--- config.mk ---
export PLATFORM = ihp-sg13g2
export DESIGN_NAME = adsr_envelope
export DESIGN_NICKNAME = d
export VERILOG_FILES = /design/src/rtl/adsr_envelope.sv
export SDC_FILE = /design/constraint.sdc
export NUM_CORES = 1
export LEC_CHECK = 0
export ABC_AREA = 1
export BUFFER_PORTS_ARGS = -buffer_cell sg13g2_buf_1
export CORE_ASPECT_RATIO = 1.2
export CORE_MARGIN = 18
export CORE_UTILIZATION = 55
export DETAILED_ROUTE_END_ITERATION = 10
export HOLD_SLACK_MARGIN = 0.08
export PLACE_DENSITY = 0.75
export SETUP_SLACK_MARGIN = 0.5
export SLEW_MARGIN = 30
export SYNTH_ARGS = -nofsm -noshare
export SYNTH_HDL_FRONTEND = slang
export SYNTH_SLANG_ARGS = --single-unit
--- constraint.sdc ---
create_clock -name clk -period 3.4 [get_ports clk]
set_input_delay 0.68 -clock clk [delete_from_list [all_inputs] [get_ports clk]]
set_output_delay 0.68 -clock clk [all_outputs]
set_load 0.05 [all_outputs]
--- src/rtl/adsr_envelope.sv ---
// adsr_envelope
// ADSR amplitude envelope between the waveform source and the PWM DAC.
// A gate-driven FSM advances a 16-bit envelope once per prescaled tick, and
// every sample is scaled about midscale (32768) by that envelope, so a
// released gate settles to silence at midscale with no DC step.
//
// Ports
//   clk            system clock (CLK100MHZ at top level)
//   rst            asynchronous, active-high reset
//   gate           note on/off, already synchronous to clk
//   attack_rate    attack step - 1 per tick
//   decay_rate     decay step - 1 per tick
//   sustain_level  sustain target, replicated to {sustain_level, sustain_level}
//   release_rate   release step - 1 per tick
//   sample_in      offset-binary sample, midscale 32768
//   level_out      scaled offset-binary sample, 2 clk after sample_in
//   env_out        current envelope value
//   state_out      IDLE=0, ATTACK=1, DECAY=2, SUSTAIN=3, RELEASE=4
//   busy           state_out != IDLE
//
// state   | meaning
// --------+---------------------------------------------------------------
// IDLE    | silent, env holds (0 after a completed release)
// ATTACK  | env rises by attack step per tick until it saturates at 65535
// DECAY   | env falls by decay step per tick down to the sustain target
// SUSTAIN | env tracks the sustain target on every tick
// RELEASE | env falls by release step per tick down to 0, then IDLE

module adsr_envelope #(
   parameter int TICK_DIV = 1000
) (
   input  logic        clk,
   input  logic        rst,
   input  logic        gate,
   input  logic [7:0]  attack_rate,
   input  logic [7:0]  decay_rate,
   input  logic [7:0]  sustain_level,
   input  logic [7:0]  release_rate,
   input  logic [15:0] sample_in,
   output logic [15:0] level_out,
   output logic [15:0] env_out,
   output logic [2:0]  state_out,
   output logic        busy
);

   typedef enum logic [2:0] {
      S_IDLE    = 3'd0,
      S_ATTACK  = 3'd1,
      S_DECAY   = 3'd2,
      S_SUSTAIN = 3'd3,
      S_RELEASE = 3'd4
   } state_t;

   localparam int CNT_W = (TICK_DIV > 2) ? $clog2(TICK_DIV) : 1;
   localparam logic [CNT_W-1:0] CNT_LOAD = CNT_W'(TICK_DIV - 1);

   state_t            state;
   state_t            state_nxt;
   logic [15:0]       env;
   logic [15:0]       env_nxt;
   logic              gate_q;
   logic              rise;
   logic              fall;
   logic              tick;
   logic [CNT_W-1:0]  tick_cnt;

   logic [15:0]       sus_tgt;
   logic [16:0]       step_a;
   logic [16:0]       step_d;
   logic [16:0]       step_r;
   logic [16:0]       sum_a;
   logic signed [16:0] diff_d;
   logic signed [16:0] diff_r;

   logic signed [15:0] smp_s;
   logic signed [16:0] env_s;
   logic signed [32:0] prod;
   logic signed [32:0] prod_q;
   logic [15:0]        level_q;
   logic               unused_prod_bits;

   // Tick timer: down-counter reloaded on terminal count, so the first tick
   // lands TICK_DIV cycles after reset and every TICK_DIV cycles thereafter.
   always_ff @(posedge clk or posedge rst) begin
      if (rst) begin
         tick_cnt <= CNT_LOAD;
      end else if (tick) begin
         tick_cnt <= CNT_LOAD;
      end else begin
         tick_cnt <= tick_cnt - 1'b1;
      end
   end

   assign tick = (tick_cnt == '0);
   assign rise = gate & ~gate_q;
   assign fall = ~gate & gate_q;

   always_ff @(posedge clk or posedge rst) begin
      if (rst) begin
         state  <= S_IDLE;
         env    <= 16'd0;
         gate_q <= 1'b0;
      end else begin
         state  <= state_nxt;
         env    <= env_nxt;
         gate_q <= gate;
      end
   end

   // Decay/release differences are signed 17-bit so a step larger than env
   // goes negative instead of wrapping past the target.
   always_comb begin
      sus_tgt   = {sustain_level, sustain_level};
      step_a    = {9'd0, attack_rate} + 17'd1;
      step_d    = {9'd0, decay_rate} + 17'd1;
      step_r    = {9'd0, release_rate} + 17'd1;
      sum_a     = {1'b0, env} + step_a;
      diff_d    = signed'({1'b0, env} - step_d);
      diff_r    = signed'({1'b0, env} - step_r);
      state_nxt = state;
      env_nxt   = env;

      // Any gate edge owns the cycle; a coincident tick's env update is lost.
      if (rise) begin
         state_nxt = S_ATTACK;
      end else if (fall) begin
         if (state == S_ATTACK || state == S_DECAY || state == S_SUSTAIN) begin
            state_nxt = S_RELEASE;
         end
      end else if (tick) begin
         case (state)
            S_ATTACK: begin
               if (sum_a >= 17'd65535) begin
                  env_nxt   = 16'hFFFF;
                  state_nxt = S_DECAY;
               end else begin
                  env_nxt = sum_a[15:0];
               end
            end
            S_DECAY: begin
               if (diff_d <= signed'({1'b0, sus_tgt})) begin
                  env_nxt   = sus_tgt;
                  state_nxt = S_SUSTAIN;
               end else begin
                  env_nxt = diff_d[15:0];
               end
            end
            S_SUSTAIN: begin
               env_nxt = sus_tgt;
            end
            S_RELEASE: begin
               if (diff_r <= 17'sd0) begin
                  env_nxt   = 16'd0;
                  state_nxt = S_IDLE;
               end else begin
                  env_nxt = diff_r[15:0];
               end
            end
            default: begin
               env_nxt = env;
            end
         endcase
      end
   end

   // Scaling: centre the sample, multiply by the unsigned envelope, floor
   // shift by 16 and re-bias. |product| < 2^31, so the top bit and the low
   // 16 bits never reach the output.
   assign smp_s = signed'(sample_in ^ 16'h8000);
   assign env_s = signed'({1'b0, env});
   assign prod  = smp_s * env_s;

   always_ff @(posedge clk or posedge rst) begin
      if (rst) begin
         prod_q  <= '0;
         level_q <= 16'h8000;
      end else begin
         prod_q  <= prod;
         level_q <= prod_q[31:16] ^ 16'h8000;
      end
   end

   assign unused_prod_bits = ^{prod_q[32], prod_q[15:0]};

   assign level_out = level_q;
   assign env_out   = env;
   assign state_out = state;
   assign busy      = (state != S_IDLE);

endmodule

After elaboration in Yosys (flattened, before gate mapping)
Index checks and enable logic that the tools add are counted. W data, S select, Z words.

Bitwise operators: 8. Magnitude comparators: 3. Add/subtract/negate cells: 7. Equal/unequal tests: 8. Reduce and logical (&&, ||, !) cells: 9. $mul: 1. Mux-type cells: 13.

Operators with widths (count): $pmux W16 S4 (1); $mux W16 (3); $sub A16 B9 Y17 (2); $mul A16 B17 Y32 (1); $add A8 B1 Y9 const B (3); $mux W3 (7); $add A16 B9 Y17 (1); $ge A17 B16 Y1 const B (1); $le A17 B1 Y1 const B (1); $le A17 B17 Y1 (1); $logic_not A10 Y1 (1); $mux W10 (1); $sub A10 B1 Y10 const B (1); $pmux W3 S3 (1); $ne A4 B3 Y1 const B (2); $eq A3 B2 Y1 const B (2); $not A1 Y1 (6); $reduce_and A6 Y1 (1); $reduce_bool A3 Y1 (2); $reduce_bool A5 Y1 (1); $ne A4 B4 Y1 const B (1); $reduce_and A4 Y1 (1); $reduce_bool A4 Y1 (1); $eq A3 B1 Y1 const B (1); 4 further kinds (6).

Input bits: 51. Register bits after elaboration: 78. Word-level logic and storage cells: 55.

Longest topological paths before layout
Gate-level depths: netlist of run 1.

Depth in word-level cells: 8. Depth in mapped cells: 43.

Worst setup path before layout of run 1
OpenSTA, ideal clock, no wires.

Path kind: input to register. Start point: in sample_in[11]. End point: reg prod_q[28]. Path slack: -0.068 ns. Arrival: 3.350 ns. Stages: 30. Path buffers: 2. Required time: 3.282 ns. Library setup time: 0.118 ns. Path through: buf_4 -> buf_4 -> nand2_1 -> o21ai_1 -> xnor2_1 -> xor2_1 -> xor2_1 -> xor2_1 -> xnor2_1 -> xor2_1 -> xnor2_1 -> xor2_1 -> xnor2_1 -> xor2_1 -> inv_2 -> nand2_2 -> nand2_2 -> nor2_1 -> nand2_2 -> nand2_2 -> nand2_2 -> nand2_2 -> nand3_1 -> nand2_2 -> nand3_1 -> nand2_2 -> nand3_1 -> nand2_2 -> nand2_1 -> nand2_2.

Longest elaborated chain between the ends: 1.

Ends and longest elaborated chain: start: declaration (RTL line 39) `input logic [15:0] sample_in,`; $mul A16 B17 Y32 (RTL line 171) `assign prod = smp_s * env_s;`; net prod[28] (RTL line 77) `logic signed [32:0] prod;`; end signal: assignment (RTL line 178) `prod_q <= prod;`; end: declaration (RTL line 78) `logic signed [32:0] prod_q;`.

The timed path passes the listed nets, and every way through them passes these cells. A chain may end at the register's enable or synchronous reset.

Worst setup path after layout of run 1
Start point: in sample_in[14]. End point: reg prod_q[30].

Same word-level chain as after synthesis.

==> flow_summary.ini, run 1 <==
[status]
run_status = finished, violations left
failed_checks = max-fanout violations, negative setup slack

[synthesis]
synth_comb_area_leader = simple AND/OR/NAND/NOR gates
netlist_instances = 2510
netlist_top_cells_area = sg13g2_nand2_1 16%, sg13g2_xnor2_1 14%, sg13g2_dfrbpq_1 12%, sg13g2_xor2_1 8.9%, sg13g2_nand3_1 6.6%
ys_seq_elements = 62
synth.distinct_cells = 34
post_synth_and_or_nand_nor_area_fraction_pct = 40.6
synth_warnings = 1
syn_avg_cell_area_um2 = 10.4
yosysSeqAreaShare_pct = 11.6
muxShareOfSynthArea_pct = 0
synth-compound-area-share_pct = 11.4
syn_nets = 2561
yosys.area_share.xor_xnor_pct = 23.3
mappedNetlistArea_um2 = 26100
synth_top_area_cell = sg13g2_nand2_1
synthDominantCellAreaShare_pct = 16.5

[cts]
worstSkewPairLatency_ns = 0.30
cts-root-to-sink-buffers = 2
cts_max_level = 4
clkTransAtPathRegs_ns = 0.03
cts-buffers-inserted = 17
tritoncts = built
ctsRootBufferMaster = sg13g2_buf_8
tritoncts_num_sinks = 62

[route]
detail-route-antenna-nets = 0
routed_via_count = 19491
dr_vias_cell = 5.66
detail_route.first_pass.iterations = 5
first_iter_violations = 1635
wl_um = 70400
avgRoutedWirePerCell_um = 20.4
drcViolationCount = 0

[floorplan]
core_um2 = 46600
initial_core_util_pct = 56.1
x_dimension_of_the_die_um = 235
row_count = 62
die_h_um = 275
well_tap_count = 0
ioPinCount = 87
design.die.area_um2 = 64600

[grt]
first_global_vias = 17036
global_route_wire_length_before_repair_um = 106000
globalRoute.totalOverflow = 0
antenna_found_initial = 0
pin_count_of_the_biggest_net_entering_global_routing = 17
grt_util_all_layers_pct = 13.4

[sta]
setup-tns-final_ns = -2.59
setup_repair_after_global_routing_missed_its_margin = true
worst_slack_ns = -0.319
timing.final.setup_violations = 11
tightest_slew_ns = 0.363
fmax_mhz = 269
finalCriticalPeriod_ns = 3.72
post-route-period-util_pct = 109
timing.final.hold_violations = 0
clock_skew_ns = 0.00632
hold_ws_ns = 0.190
worst_slew_margin_rel_pct = 85.5
finalMaxSlewViolations = 0
fanout_violations = 1

[layout]
filler_cell_count = 2215
nets = 3496
mostFrequentLayoutCells = 885 x sg13g2_buf_1, 506 x sg13g2_nand2_1, 309 x sg13g2_inv_1
drive_above_1_share_pct = 13.1
diodes = 0
layout_commonest_cell = sg13g2_buf_1
layout-area-overhead-vs-synth_pct = 31.7
design_area_um2 = 34400

[critical_path]
worst_r2r_path_depth = 32
r2r_start = env_out[3]
worst_path_most_repeated_cell = sg13g2_nand2_2
r2r_setup_slack_ns = -0.26
worstSetupPathType = input pin to flop
crit_path_max_incr_delay_ns = 0.18
worst-path-buf-inv = 5
worst_path_max_delay_cell = sg13g2_xnor2_1
setup.worst_path.start_class = input pin
critPathCaptureType = flop
worstReg2RegEnd = prod_q[30]
timing.critical_path.arrival_ns = 3.90
largest_delay_contributor_family_on_the_critical_path = XOR/XNOR gates
required_time_of_the_critical_path_ns = 3.58
cp_max_fo = 7

[hold_path]
hold_start = prod_q[22]
timing.hold.worst_path_depth = 0
worst_min_path_class = flop to flop
whs_endpoint = level_out[6]

[place]
dpl_cell_area_um2 = 30900
portBuffers = 86
place_worst_setup_slack_ns = -0.560
gp_congestion = 0.498
hpwlAfterDp_um = 51600

[power_and_ir_drop]
report.power.total_w = 0.0137
p_per_area_nw_per_um2 = 397
vdd.ir_drop.worst_mv = 43.7
static_leakage_power_nw = 1020

[flow_run]
max_cap_violations = 0
## flip-flops by register name, indices dropped and copies added, names as in the netlist
signal     count
prod_q        16
env_out       16
level_out     16
tick_cnt      10
state_out      3
gate_q         1
## final cells by class
| type | count | area [um^2] | area share [%] |
|---|---|---|---|
| clock buffers | 17 | 749 | 2.18 |
| clock inverters | 2 | 10.9 | 0.0316 |
| inverters | 335 | 1900 | 5.53 |
| multi-input cells | 2019 | 20400 | 59.2 |
| repair buffers | 1010 | 8350 | 24.2 |
| flip-flops and latches | 62 | 3040 | 8.84 |
## cell families (layout without fill, tap and decap cells)
family	Yosys count	in the layout
and+or+nand+nor	1300	1300
xor gates and xnor gates	419	419
DFF	62	62
buffers and inverters	429	1364
AOI/OAI and AO/OA	300	300
## cell usage after synthesis
cell type,number
sg13g2_nand4_1,6
sg13g2_a21oi_2,15
sg13g2_nand2b_2,6
sg13g2_and2_1,39
sg13g2_buf_16,9
sg13g2_nand3_1,191
sg13g2_buf_4,20
sg13g2_xor2_1,161
sg13g2_buf_1,23
sg13g2_or2_1,2
sg13g2_a221oi_1,2
sg13g2_nor3_1,12
sg13g2_and3_1,2
sg13g2_nand2b_1,68
sg13g2_o21ai_1,77
sg13g2_or2_2,1
sg13g2_a21o_1,30
sg13g2_buf_8,22
sg13g2_xnor2_1,258
sg13g2_a22oi_1,33
sg13g2_inv_4,3
sg13g2_nand2_1,593
sg13g2_buf_2,20
sg13g2_nand3b_1,3
sg13g2_a21oi_1,143
sg13g2_or4_1,1
sg13g2_dfrbpq_1,62
sg13g2_nand2_2,83
sg13g2_inv_2,14
sg13g2_inv_1,318
sg13g2_nor2_1,200
sg13g2_nor2b_1,70
sg13g2_nor4_1,12
sg13g2_nor2_2,11
## power by group
part	total, W	switching, W	internal (W)
logic	0.0111	0.00595	0.00519
clock network	0.000988	0.000282	0.000705
registers	0.00155	0.0000315	0.00152
## metal layers
metal   global-route usage [%]  share of wire (%)  wire [um]
Metal2                    37.2                 52      36900
Metal3                    15.8                 32      22600
Metal4                    2.97                 15      10800
Metal5                       0               0.16        114
## worst max path at each step
| stage | start | endpoint | slack, ns | cells past startpoint |
|---|---|---|---|---|
| 2_1_floorplan | sample_in[15] | prod_q[29] | -0.02 | 30 |
| 3_3_place_gp | sample_in[5] | prod_q[29] | -0.39 | 36 |
| 3_5_place_dp | sample_in[5] | prod_q[29] | -0.56 | 40 |
| 4_1_cts | sample_in[15] | prod_q[30] | -0.10 | 34 |
| 5_1_grt | sample_in[13] | prod_q[30] | -0.60 | 32 |
| 6_report | sample_in[14] | prod_q[30] | -0.32 | 33 |
## metrics by stage
step | cells | util [%]
detailed placement | 3196 | 66.2
global placement | 3196 | 66.2
floorplan | 2510 | -
CTS | 3383 | 71.8
global route | 3445 | 74.0
finish | 3445 | 74.0
## timing repair
action | CTS | global route
endpoints found under the setup margin | 35 | 35
setup buffers | 168 | 62
hold buffers | 0 | 0
endpoints found under the hold margin | 0 | 0
pin swaps | 142 | 125
gates cloned | 0 | 0
resized for setup | 114 | 112
Power figures use the tool's default switching activity.
==> inputs of run 2 (changes only) <==
CTS_BUF_LIST = sg13g2_buf_16   (was not set)
==> run 2 against run 1 <==
  * Final cell count is essentially flat
  * Sequential power is essentially flat
  * Worst hold slack lost 0.0011 ns
  * Clock skew grew 0.0036 ns
  * Via count grew 0.82%
  * The flow still finishes with violations (max-fanout violations, negative setup slack)
  * Count of clock-buffer cells in the layout is the same
  * Combinational power is essentially flat
  * Global-route usage grew 0.35 points
  * Non-clock buffer count shrank 2
  * Clock power is essentially flat
==> flow_summary.ini, run 2 (synthesis results as in run 1) <==
[sta]
worst_slack_ns = -0.508
setup_repair_after_global_routing_missed_its_margin = true
fmax_mhz = 256
timing.final.setup_violations = 15
timing.final.hold_violations = 0
finalCriticalPeriod_ns = 3.91
finalMaxSlewViolations = 0
clock_skew_ns = 0.00991
fanout_violations = 1
worst_slew_margin_rel_pct = 86.1
tightest_slew_ns = 0.348
post-route-period-util_pct = 115

[cts]
tritoncts_num_sinks = 62
cts-hold-fix-buffers = 0
cts-root-to-sink-buffers = 2
cts-buffers-inserted = 17
tritoncts = built
cts_max_level = 4
clkTransAtPathRegs_ns = 0.02
worstSkewPairLatency_ns = 0.22
ctsRootBufferMaster = sg13g2_buf_16

[floorplan]
initial_core_util_pct = 56.1
ioPinCount = 87
design.die.area_um2 = 64600
well_tap_count = 0
die_h_um = 275
row_count = 62
x_dimension_of_the_die_um = 235
core_um2 = 46600

[hold_path]
worst_min_path_class = flop to flop

[critical_path]
timing.critical_path.arrival_ns = 4.01
worst_r2r_path_depth = 34
r2r_start = env_out[3]
required_time_of_the_critical_path_ns = 3.50
critPathCaptureType = flop
timing.critical_path.to = prod_q[30]
cp_max_fo = 6
setup.worst_path.start_class = input pin
worst_path_max_delay_cell = sg13g2_xnor2_1
crit_path_max_incr_delay_ns = 0.17
r2r_setup_slack_ns = -0.36
worst_path_most_repeated_cell = sg13g2_nand2_2
worstSetupPathType = input pin to flop
timing.critical_path.from = sample_in[15]
worstReg2RegEnd = prod_q[30]

[flow_run]
max_cap_violations = 0

[place]
place_worst_setup_slack_ns = -0.560
gp_congestion = 0.498
dp_cells = 3196
portBuffers = 86
hpwlAfterDp_um = 51600

[layout]
drive_above_1_share_pct = 13.0
nets = 3494
finish.cell_count_without_fillers = 3443
layout-area-overhead-vs-synth_pct = 32.1
mostFrequentLayoutCells = 896 x sg13g2_buf_1, 503 x sg13g2_nand2_1, 309 x sg13g2_inv_1
layout_commonest_cell = sg13g2_buf_1
diodes = 0

[grt]
pin_count_of_the_biggest_net_entering_global_routing = 17
grt_util_all_layers_pct = 13.7
antenna_found_initial = 0
global_route_wire_length_before_repair_um = 108000
first_global_vias = 17263
globalRoute.totalOverflow = 0

[route]
avgRoutedWirePerCell_um = 20.6
routed_via_count = 19650
first_iter_violations = 1537
detail_route.first_pass.iterations = 5
dr_vias_cell = 5.71
detail-route-antenna-nets = 0
wl_um = 71100
drcViolationCount = 0

[power_and_ir_drop]
static_leakage_power_nw = 1010
p_per_area_nw_per_um2 = 393
vdd.ir_drop.worst_mv = 35.4

[status]
run_status = finished, violations left
failed_checks = max-fanout violations, negative setup slack
## run 2: cell count changes in the layout (fill, tap and decap cells not counted), sizes merged
| cell | before | now |
|---|---|---|
| buf | 1027 | 1025 |
## run 2: timing repair
item	in CTS	in global routing
pin swaps	178	108
setup endpoints to repair	35	35
gates resized for setup	155	70
setup buffers	180	48
## run 2: area by class of cell
cell class	instances	area (um^2)
inverter	335	1900
timing repair buffer	1008	8370
multi-input combinational	2019	20400
fill	2196	12000
clock inverter	2	10.9
sequential	62	3040
clock buffer	17	771
## run 2: worst min-delay path by stage
stage	startpoint	endpoint	slack, ns	cells past startpoint
3_5_place_dp	prod_q[16]	level_out[0]	0.18	0
4_1_cts	prod_q[22]	level_out[6]	0.19	0
3_3_place_gp	prod_q[25]	level_out[9]	0.18	0
6_report	prod_q[22]	level_out[6]	0.19	0
5_1_grt	prod_q[26]	level_out[10]	0.19	0
2_1_floorplan	prod_q[16]	level_out[0]	0.18	0
## run 2: metrics by stage
step                power [W]  hold slack (ns)  area (um^2)  util (%)  setup TNS [ns]
CTS                    0.0128            0.186        33900      72.7          -0.719
global placement       0.0105            0.184        30900      66.2           -2.89
finish                 0.0136            0.189        34500      74.2           -4.57
global route           0.0148            0.190        34500      74.2           -9.98
floorplan             0.00815            0.184        26400         -         -0.0582
detailed placement     0.0109            0.184        30900      66.2           -4.97
## run 2: report_power, final
part | total [W] | internal [W] | switching (W)
clock | 0.00101 | 0.000721 | 0.000288
sequential | 0.00155 | 0.00152 | 0.0000316
combinational | 0.0110 | 0.00506 | 0.00597
total | 0.0136 | 0.00730 | 0.00629
## run 2: worst max-delay path, delay by kind of cell
family	cells	cell delay, ns
AOI/OAI and AO/OA	2	0.17
xor gates and xnor gates	9	1.39
and+or+nand+nor	17	1.17
buffers and inverters	7	0.56
## run 2: layer usage
metal / routed length, um / vias to the layer above / GRT usage (%)
Metal3: 22800 / 1478 / 16.1
Metal5: 66 / - / 0
Metal4: 10800 / 23 / 2.60
Metal1: - / 9687 / -
Metal2: 37500 / 8462 / 38.8
==> inputs of run 3 (changes only) <==
PLACE_DENSITY = 0.72   (was 0.75)
REMOVE_ABC_BUFFERS = 1   (was not set)
clock period = 4.7 ns   (was 3.4 ns; I/O delays follow)
==> run 3 against run 2 <==
  * The run ends with max-fanout violations unresolved
  * Die area did not move
  * Sequential power is 28% lower
  * Worst hold slack better by 0.0013 ns
  * Final cell count down 22%
  * Count of clock-buffer cells in the layout unchanged
  * Clock skew decreased by 0.0017 ns
  * Critical path type unchanged
  * Largest power group unchanged
  * Clock power decreased by 28%
  * Register-to-register slack gained 1.3 ns
  * Wire length shrank 27%
  * Global-route usage fell by 3.4 points
==> flow_summary.ini, run 3 (synthesis results as in run 1) <==
[route]
dr_vias_cell = 5.72
dr_wl_metal3_um = 19600
routed_via_count = 15397
drcViolationCount = 0
detail_route.first_pass.iterations = 4
wl_metal4_um = 3990
first_iter_violations = 933
avgRoutedWirePerCell_um = 19.4
detail_route.wirelength.metal2_um = 28500
wl_um = 52200
detail-route-antenna-nets = 0

[place]
dp_cells = 2592
portBuffers = 86
hpwlAfterDp_um = 43700
place_worst_setup_slack_ns = 0.242
gp_congestion = 0.507

[power_and_ir_drop]
vdd.ir_drop.worst_mv = 32.9
p_per_area_nw_per_um2 = 281
report.power.total_w = 0.00784
static_leakage_power_nw = 1300

[status]
failed_checks = max-fanout violations
run_status = finished, violations left

[cts]
ctsRootBufferMaster = sg13g2_buf_16
cts_max_level = 4
tritoncts = built
cts-hold-fix-buffers = 0
cts-root-to-sink-buffers = 2
cts-buffers-inserted = 17
clkTransAtPathRegs_ns = 0.02
worstSkewPairLatency_ns = 0.22
tritoncts_num_sinks = 62

[sta]
timing.final.setup_violations = 0
fanout_violations = 1
worst_slack_ns = 0.736
post-route-period-util_pct = 84.3
setup_repair_after_global_routing_missed_its_margin = true
finalCriticalPeriod_ns = 3.96
clock_skew_ns = 0.00818
finalMaxSlewViolations = 0
tightest_slew_ns = 0.273
worst_slew_margin_rel_pct = 89.1
timing.final.hold_violations = 0
setup-tns-final_ns = 0
fmax_mhz = 252

[layout]
drive_above_1_share_pct = 9.51
filler_cell_count = 2763
nets = 2743
layout-area-overhead-vs-synth_pct = 6.57
layout_commonest_cell = sg13g2_nand2_1
seqCellArea_um2 = 3040
diodes = 0
mostFrequentLayoutCells = 556 x sg13g2_nand2_1, 317 x sg13g2_inv_1, 258 x sg13g2_xnor2_1
finish.cell_count_without_fillers = 2692
multi_input_comb_area_um2 = 19900

[critical_path]
worst_path_most_repeated_cell = sg13g2_nand2_2
r2r_setup_slack_ns = 0.92
timing.critical_path.arrival_ns = 4.06
worstReg2RegEnd = prod_q[27]
worstSetupPathType = input pin to flop
setup.worst_path.start_class = input pin
critPathCaptureType = flop
crit_path_max_incr_delay_ns = 0.19
worst_path_max_delay_cell = sg13g2_xor2_1
cp_max_fo = 8
required_time_of_the_critical_path_ns = 4.80
r2r_start = env_out[1]
worst_r2r_path_depth = 35

[floorplan]
die_h_um = 275
design.die.area_um2 = 64600
initial_core_util_pct = 56.1
row_count = 62
x_dimension_of_the_die_um = 235
ioPinCount = 87
core_um2 = 46600
well_tap_count = 0

[grt]
grt_util_all_layers_pct = 10.3
pin_count_of_the_biggest_net_entering_global_routing = 17
globalRoute.totalOverflow = 0
first_global_vias = 14193
global_route_wire_length_before_repair_um = 82800
antenna_found_initial = 0

[flow_run]
max_cap_violations = 0

[hold_path]
whs_endpoint = level_out[1]
timing.hold.worst_path_depth = 0
worst_min_path_class = flop to flop
hold_start = prod_q[17]
==> run 3: changes by cell type in the layout (fill, tap and decap cells not counted), moves of 7 or more <==
cell and change:
sg13g2_inv_2 -7, sg13g2_nand2_2 -53, sg13g2_buf_2 -47, sg13g2_buf_1 -683
sg13g2_nand2_1 +53, sg13g2_a21oi_1 +31, sg13g2_inv_1 +8, sg13g2_buf_16 -10
sg13g2_nor2_2 -16, sg13g2_a21oi_2 -31, sg13g2_nor2_1 +16, sg13g2_buf_8 -13
==> run 3: worst max-delay path: cells and delay by family <==
family | cells | cell delay (ns)
AND/OR/NAND/NOR | 22 | 1.44
XOR/XNOR | 9 | 1.43
buffers and inverters | 4 | 0.27
==> run 3: cell type report <==
| type | instances | share of cell area, % |
|---|---|---|
| clock inverters | 2 | 0.0391 |
| repair buffers | 257 | 8.11 |
| flip-flops and latches | 62 | 10.9 |
| multi-input cells | 2019 | 71.5 |
| inverters | 335 | 6.71 |
| clock buffers | 17 | 2.77 |
==> run 3: metal layers <==
metal | global-route usage (%) | share of wire, %
Metal2 | 27.4 | 55
Metal3 | 14.8 | 38
Metal4 | 0.423 | 7.6
Metal5 | 0 | 0.071
==> run 3: what timing repair did <==
action / CTS / global route
setup buffers: 0 / 81
pin swaps: 0 / 124
setup endpoints to repair: 1 / 25
resized for setup: 2 / 128
==> run 3: worst max-delay path by stage <==
stage,startpoint,end,slack [ns],cells past startpoint
after detailed placement,sample_in[5],prod_q[29],0.24,38
after CTS,sample_in[14],prod_q[29],0.50,31
final,sample_in[14],prod_q[28],0.74,35
after global placement,sample_in[6],prod_q[28],0.36,37
after floorplan,decay_rate[1],state_out[2],0.97,31
after global routing,sample_in[8],prod_q[29],0.40,37
==> run 3: report_power, final <==
group | internal (W) | total, W | switching (W)
clock network | 0.000522 | 0.000729 | 0.000207
logic | 0.00256 | 0.00600 | 0.00344
registers | 0.00110 | 0.00112 | 0.0000222
total | 0.00418 | 0.00784 | 0.00366
==> run 3: through the flow <==
stage                     util [%]  cell area, um^2  hold WS (ns)
after floorplan                  -            24600         0.184
after detailed placement      55.6            25900         0.184
after CTS                     57.3            26700         0.183
after global placement        55.6            25900         0.184
final                         59.8            27900         0.190
after global routing          59.8            27900         0.177
